==> src/rtl/instruction_fetch.sv <==
// Fetch stage for the A2K multi-cycle core: PC register, request/ack instruction fetch, next-PC redirect.
// Optional IFETCH_PERF_EN adds fetch_count / wait_count performance counters.
module instruction_fetch #(
    parameter logic [31:0] RESET_PC = 32'h0000_0000
) (
    input  logic        clk,
    input  logic        rst_n,
    output logic        imem_req,
    output logic [31:0] imem_addr,
    input  logic        imem_ack,
    input  logic [31:0] imem_rdata,
    output logic [31:0] instr,
    output logic [5:0]  opcode,
    output logic        instr_valid,
    output logic [31:0] pc,
    output logic [31:0] pc_plus4,
    input  logic        instr_done,
    input  logic        jump,
    input  logic        brancheq,
    input  logic        branchne,
    input  logic        alu_zero
`ifdef IFETCH_PERF_EN
    ,
    output logic [31:0] fetch_count,
    output logic [31:0] wait_count
`endif
);

    // state | meaning
    // BOOT  | first cycle after reset, no request yet
    // REQ   | request outstanding at imem_addr = pc, waiting for imem_ack
    // VALID | instr holds a fetched instruction, waiting for instr_done
    typedef enum logic [1:0] {
        BOOT  = 2'd0,
        REQ   = 2'd1,
        VALID = 2'd2
    } state_t;

    state_t      state;
    state_t      state_nxt;
    logic        fetch_accept;
    logic        retire;
    logic        branch_taken;
    logic [31:0] branch_offset;
    logic [31:0] jump_target;
    logic [31:0] next_pc;

    always_ff @(posedge clk or negedge rst_n) begin
        if (!rst_n) begin
            state <= BOOT;
        end else begin
            state <= state_nxt;
        end
    end

    always_comb begin
        state_nxt = state;
        case (state)
            BOOT:    state_nxt = REQ;
            REQ:     if (imem_ack) state_nxt = VALID;
            VALID:   if (instr_done) state_nxt = REQ;
            default: state_nxt = BOOT;
        endcase
    end

    always_comb begin
        imem_req    = (state == REQ);
        instr_valid = (state == VALID);
    end

    assign fetch_accept = (state == REQ) && imem_ack;
    assign retire       = (state == VALID) && instr_done;

    assign pc_plus4      = pc + 32'd4;
    assign imem_addr     = pc;
    assign opcode        = instr[31:26];
    assign branch_taken  = (brancheq & alu_zero) | (branchne & ~alu_zero);
    assign branch_offset = {{14{instr[15]}}, instr[15:0], 2'b00};
    assign jump_target   = {pc_plus4[31:28], instr[25:0], 2'b00};

    // Jump has priority over any branch decode.
    always_comb begin
        next_pc = pc_plus4;
        if (jump) begin
            next_pc = jump_target;
        end else if (branch_taken) begin
            next_pc = pc_plus4 + branch_offset;
        end
    end

    always_ff @(posedge clk or negedge rst_n) begin
        if (!rst_n) begin
            pc    <= RESET_PC;
            instr <= 32'h0;
        end else begin
            if (fetch_accept) begin
                instr <= imem_rdata;
            end
            if (retire) begin
                pc <= next_pc;
            end
        end
    end

`ifdef IFETCH_PERF_EN
    always_ff @(posedge clk or negedge rst_n) begin
        if (!rst_n) begin
            fetch_count <= 32'h0;
            wait_count  <= 32'h0;
        end else if (state == REQ) begin
            if (imem_ack) begin
                fetch_count <= fetch_count + 32'd1;
            end else begin
                wait_count <= wait_count + 32'd1;
            end
        end
    end
`endif

endmodule

==> config.mk <==
export PLATFORM = asap7
export DESIGN_NAME = instruction_fetch
export DESIGN_NICKNAME = d
export VERILOG_FILES = /design/src/rtl/instruction_fetch.sv
export SDC_FILE = /design/constraint.sdc
export NUM_CORES = 1
export LEC_CHECK = 0
export CAP_MARGIN = 0
export CORE_MARGIN = 1
export CORE_UTILIZATION = 65
export CORNER = BC
export DETAILED_ROUTE_END_ITERATION = 16
export DONT_BUFFER_PORTS = 1
export PLACE_DENSITY_LB_ADDON = 0.3
export SYNTH_ARGS = -nofsm -noshare
export SYNTH_HDL_FRONTEND = slang
export SYNTH_SLANG_ARGS = --single-unit
==> constraint.sdc <==
# times in ps, capacitances in fF
create_clock -name clk -period 440 [get_ports clk]
set_clock_uncertainty 20 [all_clocks]
set_input_delay 0 -clock clk [delete_from_list [all_inputs] [get_ports clk]]
set_output_delay 0 -clock clk [all_outputs]
set_load 3 [all_outputs]
==> asap7_excerpts/config.mk <==
# From asap7/config.mk (excerpt)
# The design's config.mk overrides what is set with ?=.
export DONT_USE_CELLS          = *x1p*_ASAP7* *xp*_ASAP7*
export DONT_USE_CELLS          += SDF* ICG*
export MIN_ROUTING_LAYER       ?= M2
export MIN_CLK_ROUTING_LAYER   ?= M4
export MAX_ROUTING_LAYER       ?= M7
==> asap7_excerpts/tech.lef <==
# From asap7/lef/asap7_tech_1x_201209.lef (excerpt)
LAYER M1
  TYPE ROUTING ;
  DIRECTION VERTICAL ;
  PITCH 0.036 ;
  WIDTH 0.018 ;
END M1
LAYER M2
  TYPE ROUTING ;
  DIRECTION HORIZONTAL ;
  WIDTH 0.018 ;
  PITCH 0.045 0.036 ;
END M2
LAYER M3
  TYPE ROUTING ;
  DIRECTION VERTICAL ;
  PITCH 0.036 ;
  WIDTH 0.018 ;
END M3
LAYER M4
  TYPE ROUTING ;
  DIRECTION HORIZONTAL ;
  PITCH 0.048 ;
  WIDTH 0.024 ;
END M4
LAYER M5
  TYPE ROUTING ;
  DIRECTION VERTICAL ;
  PITCH 0.048 ;
  WIDTH 0.024 ;
END M5
LAYER M6
  TYPE ROUTING ;
  DIRECTION HORIZONTAL ;
  PITCH 0.064 ;
  WIDTH 0.032 ;
END M6
LAYER M7
  TYPE ROUTING ;
  DIRECTION VERTICAL ;
  PITCH 0.064 ;
  WIDTH 0.032 ;
  TYPE ROUTING ;
  DIRECTION VERTICAL ;
END M7
# From asap7/lef/asap7sc7p5t_28_R_1x_220121a.lef (excerpt)
SITE asap7sc7p5t
  CLASS CORE ;
  SIZE 0.054 BY 0.270 ;
END asap7sc7p5t
==> asap7_excerpts/setRC.tcl <==
# From asap7/setRC.tcl (excerpt)
# kohm/um and fF/um, for estimates until the routed wires are extracted.
set_layer_rc -layer M2 -resistance 4.62311E-02 -capacitance 1.84542E-01
set_layer_rc -layer M3 -resistance 3.63251E-02 -capacitance 1.53955E-01
set_layer_rc -layer M4 -resistance 2.03083E-02 -capacitance 1.89434E-01
set_layer_rc -layer M5 -resistance 1.93005E-02 -capacitance 1.71593E-01
set_layer_rc -layer M6 -resistance 1.18619E-02 -capacitance 1.76146E-01
set_layer_rc -layer M7 -resistance 1.25311E-02 -capacitance 1.47030E-01
set_wire_rc -signal -resistance 3.23151E-02 -capacitance 1.73323E-01
set_wire_rc -clock -resistance 5.13971E-02 -capacitance 1.44549E-01
==> asap7_excerpts/cells.lib <==
/* Excerpt of the cell library that the flow read, with its values unchanged. It holds, for a
   selection of cell families, the type with the most total area after synthesis. Some cells of the
   worst setup path after synthesis are included. Some of that path's arcs have their delay table,
   with only the index points near the path's slews and loads. The other tables are samples, cut to
   their first index points. All files have the units and conditions of the first. Other cells,
   attributes and tables are omitted. */
/* asap7/lib/NLDM/asap7sc7p5t_AO_RVT_FF_nldm_211120.lib.gz */
library (asap7sc7p5t_AO_RVT_FF_nldm_211120) {
  delay_model : table_lookup;
  capacitive_load_unit (1,ff);
  leakage_power_unit : "1pW";
  time_unit : "1ps";
  voltage_unit : "1V";
  nom_temperature : 0;
  nom_voltage : 0.77;
  operating_conditions (PVT_0P77V_0C) {
    process : 1;
    temperature : 0;
    voltage : 0.77;
  }
  cell (AO21x1_ASAP7_75t_R) {
    area : 0.08748;
    leakage_power () {
      value : 82.0151;
    }
    pin (Y) {
      direction : output;
      function : "(A1 * A2) + (B)";
    }
    pin (A1) {
      direction : input;
      capacitance : 0.620008;
    }
    pin (A2) {
      direction : input;
      capacitance : 0.634173;
    }
    pin (B) {
      direction : input;
      capacitance : 0.634463;
    }
  }
}
/* asap7/lib/NLDM/asap7sc7p5t_INVBUF_RVT_FF_nldm_220122.lib.gz */
library (asap7sc7p5t_INVBUF_RVT_FF_nldm_211120) {
  cell (BUFx2_ASAP7_75t_R) {
    area : 0.0729;
    leakage_power () {
      value : 86.9786;
    }
    pin (Y) {
      direction : output;
      function : "A";
    }
    pin (A) {
      direction : input;
      capacitance : 0.577042;
    }
  }
}
/* asap7/lib/NLDM/asap7sc7p5t_OA_RVT_FF_nldm_211120.lib.gz */
library (asap7sc7p5t_OA_RVT_FF_nldm_211120) {
  cell (OA21x2_ASAP7_75t_R) {
    area : 0.10206;
    leakage_power () {
      value : 118.393;
    }
    pin (Y) {
      direction : output;
      function : "(A1 * B) + (A2 * B)";
    }
    pin (A1) {
      direction : input;
      capacitance : 0.618357;
    }
    pin (A2) {
      direction : input;
      capacitance : 0.64849;
    }
    pin (B) {
      direction : input;
      capacitance : 0.636321;
    }
  }
}
/* asap7/lib/NLDM/asap7sc7p5t_SIMPLE_RVT_FF_nldm_211120.lib.gz */
library (asap7sc7p5t_SIMPLE_RVT_FF_nldm_250407) {
  lu_table_template (delay_template_7x7) {
    variable_1 : input_net_transition;
    variable_2 : total_output_net_capacitance;
  }
  cell (AND2x2_ASAP7_75t_R) {
    area : 0.08748;
    pin (Y) {
      direction : output;
      function : "(A * B)";
      timing () {
        related_pin : "B";
        timing_sense : positive_unate;
        timing_type : combinational;
        cell_fall (delay_template_7x7) {
          index_1 ("10, 20");
          index_2 ("1.44, 2.88");
          values ( \
            "15.5715, 17.8149", \
            "18.7696, 20.9977" \
          );
        }
      }
    }
    pin (A) {
      direction : input;
      capacitance : 0.565527;
    }
    pin (B) {
      direction : input;
      capacitance : 0.577011;
    }
  }
  cell (OR4x1_ASAP7_75t_R) {
    area : 0.10206;
    pin (Y) {
      direction : output;
      function : "(A) + (B) + (C) + (D)";
      timing () {
        related_pin : "D";
        timing_sense : positive_unate;
        timing_type : combinational;
        cell_rise (delay_template_7x7) {
          index_1 ("5, 10, 20");
          index_2 ("0.72, 1.44");
          values ( \
            "11.205, 13.3716", \
            "12.7624, 14.9229", \
            "15.2743, 17.4383" \
          );
        }
      }
    }
    pin (A) {
      direction : input;
      capacitance : 0.65693;
    }
    pin (B) {
      direction : input;
      capacitance : 0.613645;
    }
    pin (C) {
      direction : input;
      capacitance : 0.612334;
    }
    pin (D) {
      direction : input;
      capacitance : 0.630443;
    }
  }
  cell (XNOR2x2_ASAP7_75t_R) {
    area : 0.16038;
    cell_leakage_power : 154.365;
    leakage_power () {
      value : 154.365;
    }
    pin (Y) {
      direction : output;
      function : "(A * B) + (!A * !B)";
      timing () {
        related_pin : "B";
        timing_sense : non_unate;
        timing_type : combinational;
        cell_rise (delay_template_7x7) {
          index_1 ("10, 20");
          index_2 ("5.76, 11.52");
          values ( \
            "28.081, 35.8203", \
            "30.717, 38.4573" \
          );
        }
      }
    }
    pin (A) {
      direction : input;
      capacitance : 1.08224;
    }
    pin (B) {
      direction : input;
      capacitance : 1.01434;
    }
  }
}
/* asap7/lib/NLDM/asap7sc7p5t_SEQ_RVT_FF_nldm_220123.lib */
library (asap7sc7p5t_SEQ_RVT_FF_nldm_220123) {
  lu_table_template (delay_template_7x7) {
    variable_1 : input_net_transition;
    variable_2 : total_output_net_capacitance;
  }
  power_lut_template (passive_power_template_7x1) {
    variable_1 : input_transition_time;
  }
  cell (DFFASRHQNx1_ASAP7_75t_R) {
    area : 0.37908;
    leakage_power () {
      value : 190.671;
    }
    pin (QN) {
      direction : output;
      function : "IQN";
      timing () {
        related_pin : "CLK";
        timing_sense : non_unate;
        timing_type : rising_edge;
        cell_fall (delay_template_7x7) {
          index_1 ("5, 10, 20");
          index_2 ("2.88, 5.76, 11.52");
          values ( \
            "46.7566, 56.3899, 71.9257", \
            "48.2945, 57.9249, 73.4601", \
            "51.0991, 60.73, 76.2625" \
          );
        }
      }
    }
    pin (CLK) {
      direction : input;
      capacitance : 0.503152;
      internal_power () {
        when : "(!D * !RESETN * !SETN * !QN)";
        rise_power (passive_power_template_7x1) {
          index_1 ("5, 10, 20");
          values ( \
            "0.3345, 0.32966, 0.324972" \
          );
        }
      }
    }
    pin (D) {
      direction : input;
      capacitance : 0.623429;
    }
    pin (RESETN) {
      direction : input;
      capacitance : 0.802909;
    }
    pin (SETN) {
      direction : input;
      capacitance : 1.16446;
    }
    ff (IQN,IQNN) {
      clear : "!SETN";
      clocked_on : "CLK";
      next_state : "!D";
      preset : "!RESETN";
    }
  }
}
# == Word-level counts from Yosys, hierarchy flattened ==
# Index checks and enable logic that the tools add are counted.
# totals
in_bits,40
wordCells,22
reg_bits,66
out_inout_bits,136
# op_classes
bitwise_logic,4
muxes,5
add_sub_neg,2
reduce_logical,4
eq_ne,4
# op_table
op,n
2-to-1 mux 32 bit,2
adder 32 x 3 -> 32 bit (second input constant),1
adder 32 bit,1
case mux 2 bit (3 select lines),1
2-to-1 mux 2 bit,2
!= test 2 x 1 -> 1 bit (second input constant),2
bitwise AND 1 bit,2
== test 2 x 1 -> 1 bit (second input constant),1
== test 2 bit (second input constant),1
logical AND 1 bit,2
zero test 2 bit,1
AND reduction 2 bit,1
inverter 1 bit,1
OR 1 bit,1

# == Longest topological paths before layout ==
# depth
depth_word,5
depth_mapped,16
depth_no_buf,14

# == Least setup slack after synthesis ==
# OpenSTA, ideal clock, no wires.
# synth_timing
path_kind,register -> register
start,reg pc[2] (netlist: imem_addr[2])
end,reg pc[31] (netlist: imem_addr[31])
t_required_ps,405.2
path_buffers,1
t_arrival_ps,387.0
stages_incl_launch_ff,15
slack_ps,18.2
setup_ps,14.8
synth_period_minus_slack_ps,421.8
cell_sequence,DFFASRHQNx1 BUFx3 OR4x1 OR3x1 OR4x1 OR3x1 XNOR2x2 INVx4 OR5x1 OR3x1 AND2x2 NAND2x1 AND4x1 OR4x1 AND3x1
# synth_via
elab_chain_len,4
# synth_lines
element,line,source
from (decl),15,"output logic [31:0] pc,"
from (signal assigned),100,pc <= next_pc;
adder 32 x 3 -> 32 bit,74,assign pc_plus4 = pc + 32'd4;
via pc_plus4[24],16,"output logic [31:0] pc_plus4,"
adder 32 bit,87,next_pc = pc_plus4 + branch_offset;
2-to-1 mux 32 bit,86,end else if (branch_taken) begin
2-to-1 mux 32 bit,84,if (jump) begin
# The timed path passes the listed nets, and every way through them passes these cells.
# A chain may end at the register's enable or synchronous reset.

# == Worst setup path in the final report ==
# layout_timing
start,reg pc[2] (netlist: imem_addr[2])
end,reg pc[31] (netlist: imem_addr[31])
# layout_via
elab_chain_len,4
# layout_lines
element,line
adder 32 x 3 -> 32 bit *,74
adder 32 bit,87
2-to-1 mux 32 bit,86
2-to-1 mux 32 bit *,84
# Mark *: on every way between the ends. The rest lies on a longest branch, timed or not.

# == Use of the excerpt's cells after synthesis ==
# synth_cells_by_type
cell,n,area_um2
DFFASRHQNx1,64,24.261
AO21x1,82,7.173
BUFx2,82,5.978
XNOR2x2,36,5.774
OA21x2,41,4.184
AND2x2,24,2.100
OR4x1,20,2.041
other types (38),445,44.192
total,794,95.703

# == Worst setup path after synthesis, arc by arc ==
# OpenSTA, ideal clock, no wires.
# synth_launch
path_kind,register -> register
launch_clk_at_ps,0.0
# synth_path_arcs
cell,pins,edges,input_slew_ps,output_load_fF,arc_delay_ps,t_out_ps
DFFASRHQNx1,CLK to QN,rise to fall,0.0,3.69,47.9,47.9
BUFx3,A to Y,fall to fall,30.7,6.69,24.6,72.5
OR4x1,A to Y,fall to fall,14.9,4.60,36.4,108.9
OR3x1,A to Y,fall to fall,29.0,1.31,26.2,135.1
OR4x1,C to Y,fall to fall,11.9,4.20,37.4,172.5
OR3x1,C to Y,fall to fall,27.0,2.95,30.3,202.8
XNOR2x2,B to Y,fall to rise,19.6,6.71,31.9,234.7
INVx4,A to Y,rise to fall,24.3,6.60,11.2,245.9
OR5x1,C to Y,fall to fall,13.9,1.10,33.1,279.0
OR3x1,B to Y,fall to fall,13.5,1.21,22.8,301.8
AND2x2,B to Y,fall to fall,11.1,2.36,17.4,319.1
NAND2x1,B to Y,fall to rise,9.5,1.68,10.4,329.5
AND4x1,D to Y,rise to rise,17.7,1.69,26.7,356.2
OR4x1,D to Y,rise to rise,16.3,0.61,14.0,370.2
AND3x1,B to Y,rise to rise,6.7,0.62,16.8,387.0
# synth_path_end
t_arrival_ps,387.0
t_required_ps,405.2
slack_ps,18.2

==> out/metrics.csv <==
stage;metric;value;unit
route;routedWlPerCell;2.44;microns
critical_path;end_kind;flop;
sta;fin_crit_sh;98.8;%
yosys;ys_ff_latch;64;
placement;portBuffers;0;
global_routing;globalRouteOverflowTotal;0;
power_and_ir_drop;ir_drop;5.56;mV
cells_and_area;num_antenna_cells;0;
flow_run;maxCapViolations;0;
yosys;synth_ff_type;DFFASRHQNx1;
global_routing;grt_pass1_vias;7955;
critical_path;rrSetupSlack;5;ps
yosys;synth.cell_area;95.7;sq um
critical_path;start_kind;flop;
cts;clk_pin_slew_worst_paths;20;ps
global_routing;track_usage;16.1;%
route;route.antenna.remaining_nets;0;
cts;clkSinkCount;64;
hold_path;min_path_type;in2reg;
sta;setup_viol;0;
placement;pre_cts_ws;13.0;ps
power_and_ir_drop;power_leakage;63.4;nW
die;fp.dieW;14.1;microns
yosys;synth_seq_area_share;25.4;%
cells_and_area;drive_gt1_share;43.7;%
cts;clockBufferDepth;2;
sta;min_period;435;ps
cells_and_area;area.growth.synth_to_final;20.9;%
yosys;yosysWarnings;1;
cts;cts_buffers;9;
route;dr.first_iter.drc_count;295;
cells_and_area;fin_area;116;sq um
die;dieHeight;14.1;microns
placement;dp_hpwl;1700;microns
sta;relSlewSlack;26.6;%
die;pin_count;176;
yosys;syn-instance-count;794;
cts;cts-htree-levels;3;
yosys;yosys-top-cells-count;92 x INVx1, 82 x AO21x1, 82 x BUFx2;
route;vias;9036;
route;totalWireLength;2760;microns
cts;worstSkewPairLatency;49;ps
yosys;ys_types;45;
yosys;synth.area.top_cells;DFFASRHQNx1 25%, AO21x1 7.5%, BUFx2 6.2%;
yosys;avgSynthCellArea;0.121;sq um
die;rows;44;
yosys;yosysTopAreaCell;DFFASRHQNx1;
cells_and_area;final_util;80.5;%
placement;place_area;97.3;sq um
sta;rsz0062_at_grt;true;
sta;hold_viol_final;0;
sta;setup_ws;5.18;ps
die;design.core.area;144;sq um
global_routing;grt_start_max_net_pins;65;
cts;cts_root_buf;BUFx4;
route;dr.pass1.iters;4;
sta;tightest_slew;235;ps
route;viasPerCell;8.00;
critical_path;worstSetupPathType;reg2reg;
cells_and_area;final_nets;1079;
yosys;synthArstFlopShare;100;%
die;initial_utilization;66.6;%
yosys;yosysMostFrequentCell;INVx1;
die;dieArea;200;sq um
sta;slew_violations;0;
cts;cts_tree;done;
placement;gp_congestion;0.596;
sta;max_freq;2300;MHz
route;drcViolationCount;0;
yosys;synth_top_area_share;25.4;%
critical_path;cp.arrival;451;ps
global_routing;grt_pass1_wl;4040;microns
power_and_ir_drop;powerDensity;24100;nW/um^2
critical_path;crit_fanout;12;
status;status;complete, no violations;
critical_path;worstPathRequired;456;ps
[worst max-delay path: stages, from the launching register on]
cell and delay (ps):
DFFASRHQNx1 58, OR4x1 34, BUFx3 26, NOR3x1 23, XNOR2x2 35, INVx2 11, XNOR2x2 27, OA21x2 22
OR2x2 19, OR3x1 29, AO221x1 32, NAND2x1 17, AND4x1 28, OR4x1 15, AND3x1 18
[path summary, 6_finish.rpt]
check / from / endpoint / depth (start not counted)
setup / recovery: imem_addr[2]$_DFFE_PN0P_ / imem_addr[31]$_DFFE_PN0P_ / 14
setup reg to reg: imem_addr[2]$_DFFE_PN0P_ / imem_addr[31]$_DFFE_PN0P_ / 14
hold / removal: imem_rdata[24] / instr[24]$_DFFE_PN0P_ / 7
min in group asynchronous: rst_n / imem_addr[31]$_DFFE_PN0P_ / 4
max in group asynchronous: rst_n / instr[6]$_DFFE_PN0P_ / 4
hold reg to reg: imem_addr[29]$_DFFE_PN0P_ / imem_addr[29]$_DFFE_PN0P_ / 1
[metrics by stage]
stage	hold WS [ps]	total power [mW]	instances	setup TNS, ps
2_1_floorplan	-36.9	2.20	862	0
3_3_place_gp	-33.5	2.30	892	0
3_5_place_dp	-35.5	2.32	892	0
4_1_cts	-46.7	2.68	1090	0
5_1_grt	0.395	2.86	1130	-1.12
6_report	1.85	2.79	1130	0
[cell type report]
type                       count  area, sq um
multi-input combinational    543         60.7
fill                         592         28.0
sequential                    64         24.3
timing repair buffer         251         18.8
inverter                      98         4.42
tie                           70         3.06
tap                           88         2.57
clock buffer                  10         1.15
clock inverter                 6        0.787
[registers in the layout (all words and copies together), names as in the netlist]
register and count:
state 2, imem_addr 30, instr 32
[what timing repair did]
action                                 4_1_cts  5_1_grt
setup endpoints to repair                    0        5
endpoints found under the hold margin      124        9
setup buffers                                0        5
hold buffers                               182       35
gates resized for setup                      0        3
[layout by cell type, fill, tap and decap left out, drive strengths merged, types with 12 or more instances in the layout]
cell type	instances
BUF	261
INV	103
AO21	82
DFFASRHQN	64
TIEHI	64
NOR2	46
OA21	41
NAND2	39
XNOR2	39
AND3	37
OR3	36
AND2	24
OR2	21
OR4	20
OAI21	19
OA211	14
AO221	12
AOI21	12
[kinds of logic after synthesis]
logic type                 after synthesis  synth area share (%)
AOI/OAI and AO/OA                      227                  28.0
xor gates and xnor gates                44                  7.42
adders and majority gates               11                  1.66
buffers and inverters                  185                  11.4
DFF                                     64                  25.4
other                                    2                0.0914
and+or+nand+nor                        261                  26.1
[per-layer routing]
layer	global-route usage, %	routed length, microns	vias up
M1	-	-	3121
M2	31.5	745	4663
M3	35.2	1420	1074
M4	6.25	463	178
M5	5.43	130	0
M6	0	0	0
M7	0	0	-
[power by group]
group / switching [mW] / leakage (nW) / internal (mW)
logic: 1.13 / 54.6 / 0.964
clock network: 0.100 / 1.37 / 0.0743
registers: 0.159 / 7.41 / 0.371
total: 1.38 / 63.4 / 1.41
(Power assumes the default switching activity.)
